==> src/rtl/sample_address_sequencer_pkg.sv <==
// ============================================================================
// sound_board_pkg
// Shared sound-board constants and the playback sequencer state type.
// Revision: 1.0
// ============================================================================
`default_nettype none

package sound_board_pkg;

  localparam int SB_ADDR_W    = 15;
  localparam int SB_CLK_HZ    = 50_000_000;
  localparam int SB_SAMPLE_HZ = 8_000;
  localparam int SB_CLK_DIV   = SB_CLK_HZ / SB_SAMPLE_HZ;

  typedef enum logic [0:0] {
    SEQ_IDLE = 1'b0,
    SEQ_PLAY = 1'b1
  } seq_state_t;

endpackage

`default_nettype wire

==> src/rtl/sample_address_sequencer_if.sv <==
// ============================================================================
// sample_address_sequencer_if
// Pad control inputs and playback address outputs of one sequencer.
// Revision: 1.0
// ============================================================================
`default_nettype none

interface sample_address_sequencer_if #(
  parameter int ADDR_W = 15
);
  logic              trigger;
  logic              stop;
  logic [ADDR_W-1:0] address;
  logic              en;
  logic              busy;
  logic              done;

  // master drives the pad controls, slave is the sequencer itself
  modport master (output trigger, output stop,
                  input  address, input en, input busy, input done);
  modport slave  (input  trigger, input  stop,
                  output address, output en, output busy, output done);
endinterface

`default_nettype wire

==> src/rtl/sample_address_sequencer_tick_gen.sv <==
// ============================================================================
// sample_tick_gen
// Sample-rate divider: tick high on the last cycle of every CLK_DIV period.
// Revision: 1.0
// ============================================================================
`default_nettype none

module sample_tick_gen #(
  parameter int unsigned CLK_DIV = 6250,
  parameter int          DIV_W   = 13
) (
  input  logic clock,
  input  logic reset,
  input  logic clear,
  output logic tick
);

  localparam logic [DIV_W-1:0] C_LAST = DIV_W'(CLK_DIV - 1);

  logic [DIV_W-1:0] count_q;
  logic [DIV_W-1:0] count_d;

  assign tick = (count_q == C_LAST);

  always_comb begin
    count_d = count_q + DIV_W'(1);
    if (clear || tick) begin
      count_d = '0;
    end
  end

  always_ff @(posedge clock or posedge reset) begin
    if (reset) begin
      count_q <= '0;
    end else begin
      count_q <= count_d;
    end
  end

endmodule

`default_nettype wire

==> src/rtl/sample_address_sequencer.sv <==
// ============================================================================
// sample_address_sequencer
// Per-pad playback address generator; SAMPLE_SEQ_LOOP_EN enables looping
// while the trigger is held at the end of a clip.
// Revision: 1.0
// ============================================================================
`default_nettype none

module sample_address_sequencer
  import sound_board_pkg::*;
#(
  parameter int          ADDR_W     = SB_ADDR_W,
  parameter int unsigned START_ADDR = 0,
  parameter int unsigned END_ADDR   = 32767,
  parameter int unsigned CLK_DIV    = SB_CLK_DIV,
  parameter int          DIV_W      = 13
) (
  input  logic                        clock,
  input  logic                        reset,
  sample_address_sequencer_if.slave   bus
);

  localparam logic [ADDR_W-1:0] C_START = ADDR_W'(START_ADDR);
  localparam logic [ADDR_W-1:0] C_END   = ADDR_W'(END_ADDR);

  if ((END_ADDR < START_ADDR) || (CLK_DIV < 1) ||
      (longint'(END_ADDR) >= (longint'(1) << ADDR_W)) ||
      (longint'(CLK_DIV) - 1 >= (longint'(1) << DIV_W))) begin : g_param_check
    $fatal(1, "sample_address_sequencer: illegal parameter set");
  end

  seq_state_t        state_q, state_d;
  logic [ADDR_W-1:0] address_q, address_d;
  logic              en_q, en_d;
  logic              done_q, done_d;
  logic              trig_q, trig_d;
  logic              trig_rise;
  logic              tick;
  logic              clear;
  logic              loop_ok;

  assign trig_rise = bus.trigger & ~trig_q;

`ifdef SAMPLE_SEQ_LOOP_EN
  assign loop_ok = bus.trigger;
`else
  assign loop_ok = 1'b0;
`endif

  sample_tick_gen #(
    .CLK_DIV (CLK_DIV),
    .DIV_W   (DIV_W)
  ) u_tick_gen (
    .clock (clock),
    .reset (reset),
    .clear (clear),
    .tick  (tick)
  );

  // priority: stop > trig_rise > tick
  always_comb begin
    state_d   = state_q;
    address_d = address_q;
    done_d    = 1'b0;
    trig_d    = bus.trigger;
    clear     = 1'b0;
    case (state_q)
      SEQ_IDLE: begin
        address_d = C_START;
        clear     = 1'b1;
        if (trig_rise && !bus.stop) begin
          state_d = SEQ_PLAY;
        end
      end
      SEQ_PLAY: begin
        if (bus.stop) begin
          state_d   = SEQ_IDLE;
          address_d = C_START;
          clear     = 1'b1;
        end else if (trig_rise) begin
          address_d = C_START;
          clear     = 1'b1;
        end else if (tick) begin
          if (address_q != C_END) begin
            address_d = address_q + ADDR_W'(1);
          end else if (loop_ok) begin
            address_d = C_START;
          end else begin
            state_d   = SEQ_IDLE;
            address_d = C_START;
            done_d    = 1'b1;
            clear     = 1'b1;
          end
        end
      end
      default: begin
        state_d   = SEQ_IDLE;
        address_d = C_START;
        clear     = 1'b1;
      end
    endcase
    en_d = (state_d == SEQ_PLAY);
  end

  always_ff @(posedge clock or posedge reset) begin
    if (reset) begin
      state_q   <= SEQ_IDLE;
      address_q <= C_START;
      en_q      <= 1'b0;
      done_q    <= 1'b0;
      trig_q    <= 1'b1;
    end else begin
      state_q   <= state_d;
      address_q <= address_d;
      en_q      <= en_d;
      done_q    <= done_d;
      trig_q    <= trig_d;
    end
  end

  assign bus.address = address_q;
  assign bus.en      = en_q;
  assign bus.busy    = en_q;
  assign bus.done    = done_q;

endmodule

`default_nettype wire

==> src/flat_wrapper.sv <==
// flat-port wrapper written by rule: the top's interface ports become plain ports
module sample_address_sequencer_flat import sound_board_pkg::*;
#(
  parameter int          ADDR_W     = SB_ADDR_W,
  parameter int unsigned START_ADDR = 0,
  parameter int unsigned END_ADDR   = 32767,
  parameter int unsigned CLK_DIV    = SB_CLK_DIV,
  parameter int          DIV_W      = 13
)
  (clock, reset, bus_trigger, bus_stop, bus_address, bus_en, bus_busy, bus_done);
  sample_address_sequencer_if #(.ADDR_W(ADDR_W)) bus_i ();
  input  logic clock;
  input  logic reset;
  input wire logic [$bits(bus_i.trigger)-1:0] bus_trigger;
  input wire logic [$bits(bus_i.stop)-1:0] bus_stop;
  output wire logic [$bits(bus_i.address)-1:0] bus_address;
  output wire logic [$bits(bus_i.en)-1:0] bus_en;
  output wire logic [$bits(bus_i.busy)-1:0] bus_busy;
  output wire logic [$bits(bus_i.done)-1:0] bus_done;
  assign bus_i.trigger = bus_trigger;
  assign bus_i.stop = bus_stop;
  assign bus_address = bus_i.address;
  assign bus_en = bus_i.en;
  assign bus_busy = bus_i.busy;
  assign bus_done = bus_i.done;
  sample_address_sequencer #(.ADDR_W(ADDR_W), .START_ADDR(START_ADDR), .END_ADDR(END_ADDR), .CLK_DIV(CLK_DIV), .DIV_W(DIV_W)) u_core (.clock(clock), .reset(reset), .bus(bus_i));
endmodule
==> config.mk <==
export PLATFORM = asap7
export DESIGN_NAME = sample_address_sequencer_flat
export DESIGN_NICKNAME = d
export VERILOG_FILES = /design/src/rtl/sample_address_sequencer_pkg.sv /design/src/rtl/sample_address_sequencer_if.sv /design/src/rtl/sample_address_sequencer_tick_gen.sv /design/src/rtl/sample_address_sequencer.sv /design/src/flat_wrapper.sv
export SDC_FILE = /design/constraint.sdc
export NUM_CORES = 1
export LEC_CHECK = 0
export ABC_AREA = 0
export BUFFER_PORTS_ARGS = -buffer_cell BUFx2_ASAP7_75t_R
export CAP_MARGIN = 10
export CORE_UTILIZATION = 62
export CORNER = BC
export DETAILED_ROUTE_END_ITERATION = 10
export GPL_TIMING_DRIVEN = 0
export PLACE_DENSITY = 0.86
export SLEW_MARGIN = 10
export SYNTH_ARGS = -nofsm -noshare
export SYNTH_HDL_FRONTEND = slang
export SYNTH_SLANG_ARGS = --single-unit
==> constraint.sdc <==
# times in ps, capacitances in fF
create_clock -name clock -period 555 [get_ports clock]
set_input_delay 27.75 -clock clock [delete_from_list [all_inputs] [get_ports clock]]
set_output_delay 27.75 -clock clock [all_outputs]
set_load 10 [all_outputs]
# Word-level counts from Yosys, hierarchy flattened
# Cells that the tools add are included.
[word_totals]
out_inout_bits = 18
wordCells = 36
ff_bits = 31
[classes]
n_eq_ne = 3
n_mux = 20
reduce_logical = 3
bitwise = 3
n_addsub = 2
[ops]
columns = ["operator", "n"]
rows = [
  ["$mux 15", 4],
  ["$pmux 15 s2", 1],
  ["$add 15x1->15 const B", 1],
  ["$ne 15x15->1 const B", 1],
  ["$add 13x1->13 const B", 1],
  ["$eq 13x13->1 const B", 1],
  ["$mux 13", 1],
  ["$mux 1", 12],
  ["$ne 4x4->1 const B", 1],
  ["$pmux 1 s2", 2],
  ["$not 1->1", 2],
  ["$and 1x1->1", 1],
  ["$logic_and 1x1->1", 1],
  ["$logic_not 1->1", 1],
  ["$logic_or 1x1->1", 1],
]

# Longest topological paths before layout
# Gate-level depths: netlist of run 1.
[depth]
ltp_word = 8
mapped_depth = 8

# By module
# Synthesis of run 1 repeated with hierarchy kept, for this count alone.
[unflattened]
hier_cells = 171
area_unflattened_um2 = 24.859
[by_module_without_submodules]
columns = ["module", "area_each_um2", "seq_area_each_um2", "n_inst", "cells_each"]
rows = [
  ["sample_address_sequencer", 15.163, 6.823, 1, 109],
  ["sample_tick_gen", 9.696, 4.928, 1, 62],
]

# Worst setup path before layout of run 1
# OpenSTA, ideal clock, no wires.
[synth_path]
kind = "flip-flop to flip-flop"
startpoint = "register u_core.address_q[0], in the netlist u_core.bus.address[0]"
endpoint = "register u_core.address_q[13], in the netlist u_core.bus.address[13]"
path_stages_with_launch = 6
path_slack_ps = 325.5
arrival_ps = 223.6
synth_period_minus_slack_ps = 229.5
setup_ps = 5.9
path_cell_list = "DFFASRHQNx1 -> OR5x1 -> OR4x2 -> OR4x2 -> AND2x4 -> OA211x2"
[synth_via]
elab_chain_cells = 6
elab_cells_between_ends = 7
classes_between = "add/sub (1); eq/ne (1); mux (5)"
[synth_rtl]
columns = ["item", "line_no", "source"]
rows = [
  ["start, declared", "sample_address_sequencer.sv:33", "logic [ADDR_W-1:0] address_q, address_d;"],
  ["start signal, assigned", "sample_address_sequencer.sv:114", "address_q <= address_d;"],
  ["$add 15x1->15 / $ne 15x15->1 (equally long branches)", "sample_address_sequencer.sv:85, sample_address_sequencer.sv:84", ""],
  ["$mux 15 (*)", "sample_address_sequencer.sv:84", "if (address_q != C_END) begin"],
  ["$mux 15 (*)", "sample_address_sequencer.sv:83", "end else if (tick) begin"],
  ["$mux 15 (*)", "sample_address_sequencer.sv:80", "end else if (trig_rise) begin"],
  ["$mux 15 (*)", "sample_address_sequencer.sv:76", "if (bus.stop) begin"],
  ["$pmux 15 s2 (*)", "sample_address_sequencer.sv:67", "case (state_q)"],
]
# Every way passes the cells marked *; elsewhere a longest branch is shown, timed or not. The select of a mux whose other input is x is not followed.
# A chain may end at the register's enable or synchronous reset.

# Final worst setup path of run 1
[layout_path]
startpoint = "register u_core.address_q[0], in the netlist u_core.bus.address[0]"
endpoint = "register u_core.address_q[4], in the netlist u_core.bus.address[4]"
# The elaborated chain is that of the path after synthesis.

==> results of run 1 <==
-- state kept, by name, indices dropped and copies added (netlist names) --
register	count
u_core.bus.address	15
u_core.bus.done	1
u_core.state_q	1
u_core.trig_q	1
u_core.u_tick_gen.count_q	13
-- final timing paths --
kind                       slack, ps                      to              startpoint  cells after the start
min in group asynchronous         37   u_core.bus.address[1]                   reset                      2
setup reg to reg                 303   u_core.bus.address[4]   u_core.bus.address[0]                      5
setup / recovery                 303   u_core.bus.address[4]   u_core.bus.address[0]                      5
hold / removal                     4           u_core.trig_q             bus_trigger                      2
hold reg to reg                   44  u_core.bus.address[14]  u_core.bus.address[14]                      1
max in group asynchronous        453           u_core.trig_q                   reset                      2
-- per-stage QoR --
| step | instances | hold WS [ps] |
|---|---|---|
| 6_report | 259 | 4.02 |
| 4_1_cts | 259 | 3.64 |
| 3_5_place_dp | 249 | 32.7 |
| 2_1_floorplan | 184 | 17.8 |
| 5_1_grt | 259 | 1.72 |
| 3_3_place_gp | 249 | 32.1 |
-- cells by family (layout without fill, tap and decap cells) --
group / after synthesis / count (layout) / synth area share
compound gates: 33 / 33 / 0.166
xor+xnor: 2 / 2 / 0.0138
buf+inv: 26 / 57 / 0.0573
flops: 31 / 31 / 0.507
other cells: 1 / 31 / 0.00189
simple gates: 61 / 61 / 0.254
-- final cells by class --
type                            instances  share of cell area
Timing Repair Buffer                   23              0.0594
Tie cell                               31              0.0480
Inverter                               20              0.0310
Clock buffer                            8              0.0279
Sequential cell                        31               0.416
Multi-Input combinational cell         96               0.356
Buffer                                  6              0.0160
Tap cell                               44              0.0455
-- power by group through the flow --
stage / logic, mW / clock network, mW / registers, mW
2_1_floorplan: 0.00819 / 0 / 0.0486
3_3_place_gp: 0.00992 / 0 / 0.0486
3_5_place_dp: 0.0100 / 0 / 0.0486
4_1_cts: 0.0103 / 0.0584 / 0.0471
5_1_grt: 0.0110 / 0.0611 / 0.0470
6_report: 0.0104 / 0.0580 / 0.0471
-- routing by layer --
layer  up-vias  global-route usage  wire length, um  share of wire
M3         103               0.167              218           0.54
M5           0              0.0295               14          0.035
M1         628                   -                -              -
M2         923               0.164              133           0.33
M6           0                   0                0              0
M7           -                   0                0              0
M4          21              0.0318               38          0.094
-- layout by cell type, fill, tap and decap left out, drive strengths merged, types with 6 or more instances in the layout --
cell / n
OA211: 7
DFFASRHQN: 31
INV: 20
OR4: 8
AND3: 13
TIEHI: 31
OR3: 8
NAND2: 10
AO21: 6
BUF: 37
OAI21: 11
-- repair_timing --
item	CTS	global route
setup endpoints to repair	0	0
hold buffers	2	0
hold endpoints to repair	2	0
-- worst max-delay path, cell delays in order, from the launching register on --
cell	delay [ps]
DFFASRHQNx1	61
OR5x1	46
OR4x2	43
OR4x2	42
AND2x4	22
OA211x2	29
==> results.py, run 1 <==
metrics = {
    "drt": {
        "dr.pass1.iters": 3,
        "first_iter_violations": 13,
        "routed_wl_um": 405,
        "num_vias": 1675,
        "post_drt_wl_per_cell_um": 1.56,
        "drtAntennaViolNets": 0,
        "route.detailed.drc": 0,
        "vias_per_cell": 6.47,
    },
    "power_and_ir_drop": {
        "seqPwrFrac": 0.408,
        "p_total_mw": 0.116,
        "powerDensity_mw_per_mm2": 4090,
        "pwr-share-comb": 0.090,
        "intPower_mw": 0.0794,
        "power_frac_clock": 0.502,
        "ir_worst_vdd_mv": 1.18,
        "p_sw_mw": 0.0361,
        "power_leakage_nw": 12.8,
        "sw_frac_of_total": 0.312,
    },
    "layout": {
        "utilization": 0.786,
        "drive_gt1_frac": 0.279,
        "stdcell_area_um2": 28.2,
        "nets": 218,
        "multi_input_area_um2": 10.0,
        "register_area_um2": 11.8,
        "num_antenna_cells": 0,
        "area_growth_syn_to_layout_pct": 21.8,
        "fillers": 170,
    },
    "synth": {
        "ys_ff_latch": 31,
        "async_reset_ff_frac": 1.00,
        "synth_area_leaders": "DFFASRHQNx1 51%, OAI21x1 5.5%, AND3x1 4.9%, INVx1 3.8%, NAND2x1 3.8%",
        "ys_types": 26,
        "synth.most_common_cell": "DFFASRHQNx1",
        "ys_top_cells_by_count": "31 x DFFASRHQNx1, 20 x INVx1, 13 x AND3x1",
        "avgSynthCellArea_um2": 0.150,
        "synth_cells": 154,
        "yosysTopAreaCellShare": 0.507,
        "yosysWarnings": 1,
        "synth-seq-area-share": 0.507,
        "netlist_area_um2": 23.2,
        "yosys.area.top_type": "DFFASRHQNx1",
        "synthFlopType": "DFFASRHQNx1",
    },
    "setup_path": {
        "worstSetupPathType": "reg2reg",
        "cp-end-kind": "flip-flop",
        "cp_max_fo": 10,
        "worstPathArrival_ps": 285,
        "worstPathRequired_ps": 588,
        "start_kind": "flip-flop",
    },
    "timing": {
        "setup_viol": 0,
        "fin_skew_ps": 2.77,
        "fin_setup_tns_ps": 0,
        "finalMaxSlewViolations": 0,
        "hold_viol_final": 0,
        "finalCriticalPeriod_ps": 252,
        "relSlewSlack": 0.417,
        "fmax_ghz": 3.97,
        "tightest_slew_ps": 187,
        "worst_slack_ps": 303,
        "min_period_over_period": 0.454,
        "rsz0062_at_grt": "no",
    },
    "global_route": {
        "grt_pass1_wl_um": 680,
        "grt_overflow": 0,
        "grt_usage": 0.0801,
        "grt_pass1_vias": 1564,
        "grt_max_degree": 32,
    },
    "worst_hold_path": {
        "hp-class": "in2reg",
    },
    "clock_tree": {
        "cts.sinks": 31,
        "postCtsSetupRepairBufs": 0,
        "cts-resized-gates": 0,
        "cts_tree": "done",
        "cts-root-buf": "BUFx2",
        "cts_buffers": 5,
        "insertion_delay_ps": 37,
        "cts.path.max_buffers": 2,
        "path_clk_slew_ps": 21,
        "htreeDepth": 2,
    },
    "placement": {
        "place_area_um2": 27.3,
        "portBuffers": 21,
        "gp_congestion": 0.494,
        "dp_hpwl_um": 295,
        "place_ws_ps": 311,
    },
    "die": {
        "coreArea_um2": 35.9,
        "die_area_um2": 65.8,
        "die_h_um": 8.11,
        "pin_count": 22,
        "die_w_um": 8.11,
        "start_util": 0.645,
        "rows": 22,
    },
    "run": {
        "cap_violations": 0,
    },
    "run_status": {
        "status": "completed",
    },
}
No activity file was read; power rests on OpenSTA's default activity.
==> run 2: changes to the inputs <==
- CORE_UTILIZATION: 62 -> 57
- PLACE_DENSITY: 0.86 -> 0.8
- clock period: 555 -> 240 ps (I/O delays scaled with it)
==> results.py, run 2 (synthesis gave the netlist of run 1 again) <==
metrics = {
    "layout": {
        "area_growth_syn_to_layout_pct": 22.8,
        "stdcell_area_um2": 28.4,
        "num_antenna_cells": 0,
        "nets": 224,
        "largest_register_ffs": 15,
        "final_cell_mix": "35 x BUFx2, 31 x DFFASRHQNx1, 31 x TIEHIx1, 20 x INVx1, 13 x AND3x1",
        "drive_gt1_frac": 0.292,
        "final_common_cell": "BUFx2",
        "stdcell_count": 265,
        "multi_input_area_um2": 10.0,
        "fillers": 200,
        "utilization": 0.725,
        "register_area_um2": 11.8,
    },
    "setup_path": {
        "crit_family": "simple AND/OR/NAND/NOR gates",
        "worstPathArrival_ps": 267,
        "cpMostUsedCell": "OR4x2",
        "crit_start": "u_core.bus.address[1]",
        "worstSetupPathType": "reg2reg",
        "max_stage_delay_ps": 53,
        "cp_cell_sequence": "OR5x1 -> OR4x2 -> OR4x2 -> AND2x4 -> OA211x2",
        "cp_max_fo": 10,
        "worstPathRequired_ps": 272,
        "start_kind": "flip-flop",
        "cp-end-kind": "flip-flop",
        "path_buf_inv": 0,
        "r2r_start": "u_core.bus.address[1]",
        "cp_slowest_cell": "DFFASRHQNx1",
    },
    "power_and_ir_drop": {
        "powerDensity_mw_per_mm2": 8010,
        "ir_worst_vdd_mv": 2.48,
        "p_total_mw": 0.228,
        "power_leakage_nw": 13.3,
    },
    "global_route": {
        "grt_pass1_vias": 1555,
        "grt_use_m2": 0.167,
        "use_m3": 0.160,
        "grt_pass1_wl_um": 689,
        "grt_usage": 0.0782,
        "busiest_layer": "M2",
        "global_route.usage.m4": 0.0302,
        "grt_max_degree": 32,
        "grt_overflow": 0,
    },
    "placement": {
        "portBuffers": 21,
        "place_ws_ps": -3.99,
        "gp_congestion": 0.513,
        "dp_hpwl_um": 298,
        "placed_cells": 251,
        "place_area_um2": 27.4,
    },
    "timing": {
        "hold_viol_final": 0,
        "finalMaxSlewViolations": 0,
        "fin_skew_ps": 2.96,
        "rsz0062_at_grt": "no",
        "tightest_slew_ps": 195,
        "min_period_over_period": 0.979,
        "fmax_ghz": 4.26,
        "finalCriticalPeriod_ps": 235,
        "worst_slack_ps": 5.06,
        "setup_viol": 0,
        "relSlewSlack": 0.392,
    },
    "die": {
        "coreArea_um2": 39.2,
        "die_area_um2": 70.1,
        "die_h_um": 8.38,
        "die_w_um": 8.38,
        "start_util": 0.590,
        "pin_count": 22,
        "rows": 23,
    },
    "clock_tree": {
        "cts.path.max_buffers": 2,
        "cts_tree": "done",
        "htreeDepth": 2,
        "path_clk_slew_ps": 20,
        "insertion_delay_ps": 36,
        "cts_buffers": 5,
        "cts-root-buf": "BUFx2",
        "cts.sinks": 31,
    },
    "drt": {
        "drtAntennaViolNets": 0,
        "vias_per_cell": 6.58,
        "first_iter_violations": 42,
        "post_drt_wl_per_cell_um": 1.59,
        "routed_wl_um": 422,
        "route.detailed.drc": 0,
        "dr.pass1.iters": 2,
        "num_vias": 1743,
    },
    "worst_hold_path": {
        "min_from": "bus_trigger",
        "hp-class": "in2reg",
    },
    "run_status": {
        "status": "completed",
    },
    "run": {
        "cap_violations": 0,
    },
}
-- run 2: per-stage QoR --
stage | TNS (ps) | hold WS [ps]
5_1_grt | 0 | 0.304
3_5_place_dp | -26.1 | 16.6
3_3_place_gp | -13.2 | 16.2
4_1_cts | 0 | 1.02
6_report | 0 | 1.70
2_1_floorplan | 0 | 2.03
-- run 2: path summary, 6_finish.rpt --
kind | end | slack, ps | cells after the start
max | u_core.bus.address[7] | 5 | 5
min | u_core.trig_q | 2 | 3
max reg2reg | u_core.bus.address[7] | 5 | 5
min reg2reg | u_core.bus.address[14] | 43 | 1
max in group asynchronous | u_core.trig_q | 156 | 2
min in group asynchronous | u_core.state_q | 22 | 2
-- run 2: what timing repair did --
item,4_1_cts,5_1_grt
setup endpoints to repair,7,7
resized for setup,0,1
hold buffers,4,0
setup buffers,3,1
pin swaps,0,1
endpoints found under the hold margin,2,0
-- run 2: area by class of cell --
type | count | share of cell area
buffer | 6 | 0.0164
clock buffer | 6 | 0.0154
inverter | 20 | 0.0308
multi-input combinational | 96 | 0.353
sequential | 31 | 0.413
tap | 46 | 0.0472
tie | 31 | 0.0477
timing repair buffer | 29 | 0.0764
-- run 2: layer usage --
layer | wire [um] | vias to the layer above
M7 | 0 | -
M6 | 0 | 0
M5 | 12 | 0
M4 | 38 | 16
M3 | 222 | 102
M2 | 148 | 987
M1 | - | 638
-- run 2: power breakdown --
group / internal [mW] / switching, mW
Clock: 0.0335 / 0.0604
Combinational: 0.00607 / 0.0190
Sequential: 0.108 / 0.00118
Total: 0.147 / 0.0805
-- run 2: worst reg2reg max path, stage by stage, from the launching register on --
cell and delay (ps):
DFFASRHQNx1 53, OR5x1 40, OR4x2 42, OR4x2 43
AND2x4 23, OA211x2 30
==> run 3: changes to the inputs <==
- BUFFER_PORTS_ARGS: -buffer_cell BUFx2_ASAP7_75t_R -> unset
- CORE_UTILIZATION: 57 -> 62
- DONT_BUFFER_PORTS: unset -> 1
==> results.py, run 3 (synthesis gave the netlist of run 1 again) <==
metrics = {
    "setup_path": {
        "worstSetupPathType": "reg2reg",
        "r2r_start": "u_core.bus.address[1]",
        "start_kind": "flip-flop",
        "worstPathRequired_ps": 273,
        "worstPathArrival_ps": 270,
        "crit-reg2reg-capture": "u_core.bus.address[8]",
        "crit_start": "u_core.bus.address[1]",
        "reg2reg_slack_ps": 3,
        "cp_max_fo": 10,
        "reg2regPathDepth": 5,
        "crit_path_end": "u_core.bus.address[8]",
        "cp-end-kind": "flip-flop",
    },
    "power_and_ir_drop": {
        "powerDensity_mw_per_mm2": 9710,
        "p_total_mw": 0.266,
        "power_leakage_nw": 12.4,
        "ir_worst_vdd_mv": 2.83,
    },
    "timing": {
        "fmax_ghz": 4.22,
        "hold_viol_final": 0,
        "worst_slack_ps": 3.28,
        "tightest_slew_ps": 192,
        "finalCriticalPeriod_ps": 237,
        "min_period_over_period": 0.986,
        "fin_skew_ps": 2.72,
        "setup_viol": 0,
        "rsz0062_at_grt": "no",
        "finalMaxSlewViolations": 0,
        "fin_setup_tns_ps": 0,
        "relSlewSlack": 0.399,
    },
    "layout": {
        "utilization": 0.763,
        "final_cell_mix": "31 x DFFASRHQNx1, 31 x TIEHIx1, 20 x INVx1, 17 x BUFx2, 13 x AND3x1",
        "stdcell_count": 247,
        "num_antenna_cells": 0,
        "nets": 206,
        "largest_register_ffs": 15,
        "drive_gt1_frac": 0.236,
        "area_growth_syn_to_layout_pct": 18.4,
    },
    "placement": {
        "place_ws_ps": -3.47,
        "gp_congestion": 0.504,
        "placed_cells": 228,
        "portBuffers": 0,
        "dp_hpwl_um": 276,
    },
    "die": {
        "die_area_um2": 65.8,
        "pin_count": 22,
        "die_h_um": 8.11,
        "coreArea_um2": 35.9,
        "start_util": 0.645,
        "rows": 22,
        "die_w_um": 8.11,
    },
    "clock_tree": {
        "htreeDepth": 2,
        "cts.sinks": 31,
        "cts_tree": "done",
        "cts_buffers": 5,
        "cts-root-buf": "BUFx2",
        "path_clk_slew_ps": 20,
        "insertion_delay_ps": 37,
        "cts.path.max_buffers": 2,
    },
    "drt": {
        "dr_wl_m3_um": 196,
        "dr_wl_m4_um": 36,
        "num_vias": 1594,
        "drtAntennaViolNets": 0,
        "routed_wl_um": 389,
        "wl_m2_um": 140,
        "vias_per_cell": 6.45,
        "post_drt_wl_per_cell_um": 1.57,
        "first_iter_violations": 21,
        "dr.pass1.iters": 2,
        "route.detailed.drc": 0,
    },
    "worst_hold_path": {
        "hp-class": "in2reg",
    },
    "global_route": {
        "grt_overflow": 0,
        "grt_usage": 0.0762,
        "grt_pass1_wl_um": 638,
        "grt_max_degree": 32,
        "grt_pass1_vias": 1429,
    },
    "run_status": {
        "status": "completed",
    },
    "run": {
        "cap_violations": 0,
    },
}
run 3: worst min-delay path by stage:
stage / startpoint / endpoint / slack (ps) / cells past startpoint
finish: bus_stop / u_core.u_tick_gen.count_q[0] / 2 / 2
global route: bus_stop / u_core.u_tick_gen.count_q[0] / 0.4 / 2
CTS: bus_stop / u_core.u_tick_gen.count_q[0] / 0.7 / 2
detailed placement: bus_trigger / u_core.trig_q / 2 / 0
global placement: bus_trigger / u_core.trig_q / 2 / 0
floorplan: bus_trigger / u_core.trig_q / 2 / 0
run 3: area by class of cell:
class	count	area (um2)
inverter	20	0.875
tie	31	1.36
clock buffer	8	0.787
tap	44	1.28
fill	183	8.50
multi-input combinational	96	10.0
sequential	31	11.8
timing repair buffer	11	0.860
buffer	6	0.467
run 3: per-layer routing:
layer / global-route usage / share of wire
M7: 0 / 0
M2: 0.160 / 0.36
M3: 0.152 / 0.50
M5: 0.0315 / 0.041
M6: 0 / 0
M4: 0.0331 / 0.093
run 3: worst max-delay path, cell delays in order (launching register included):
cell and delay (ps):
DFFASRHQNx1 51, OR5x1 44, OR4x2 43, OR4x2 42, AND2x4 22, OA211x2 29
run 3: report_power, final:
group	switching, mW	internal, mW
Sequential	0.00113	0.108
Clock	0.0631	0.0704
Combinational	0.0185	0.00544
run 3: per-stage QoR:
step	hold slack (ps)	cell area, um2
finish	1.70	27.4
global route	0.390	27.4
CTS	0.723	27.2
detailed placement	2.24	25.8
global placement	2.17	25.8
floorplan	2.03	24.5
run 3: timing repair:
item	in CTS	in global routing
endpoints found under the setup margin	7	7
hold buffers	7	0
setup buffers	2	2
resized for setup	0	1
hold endpoints to repair	2	0
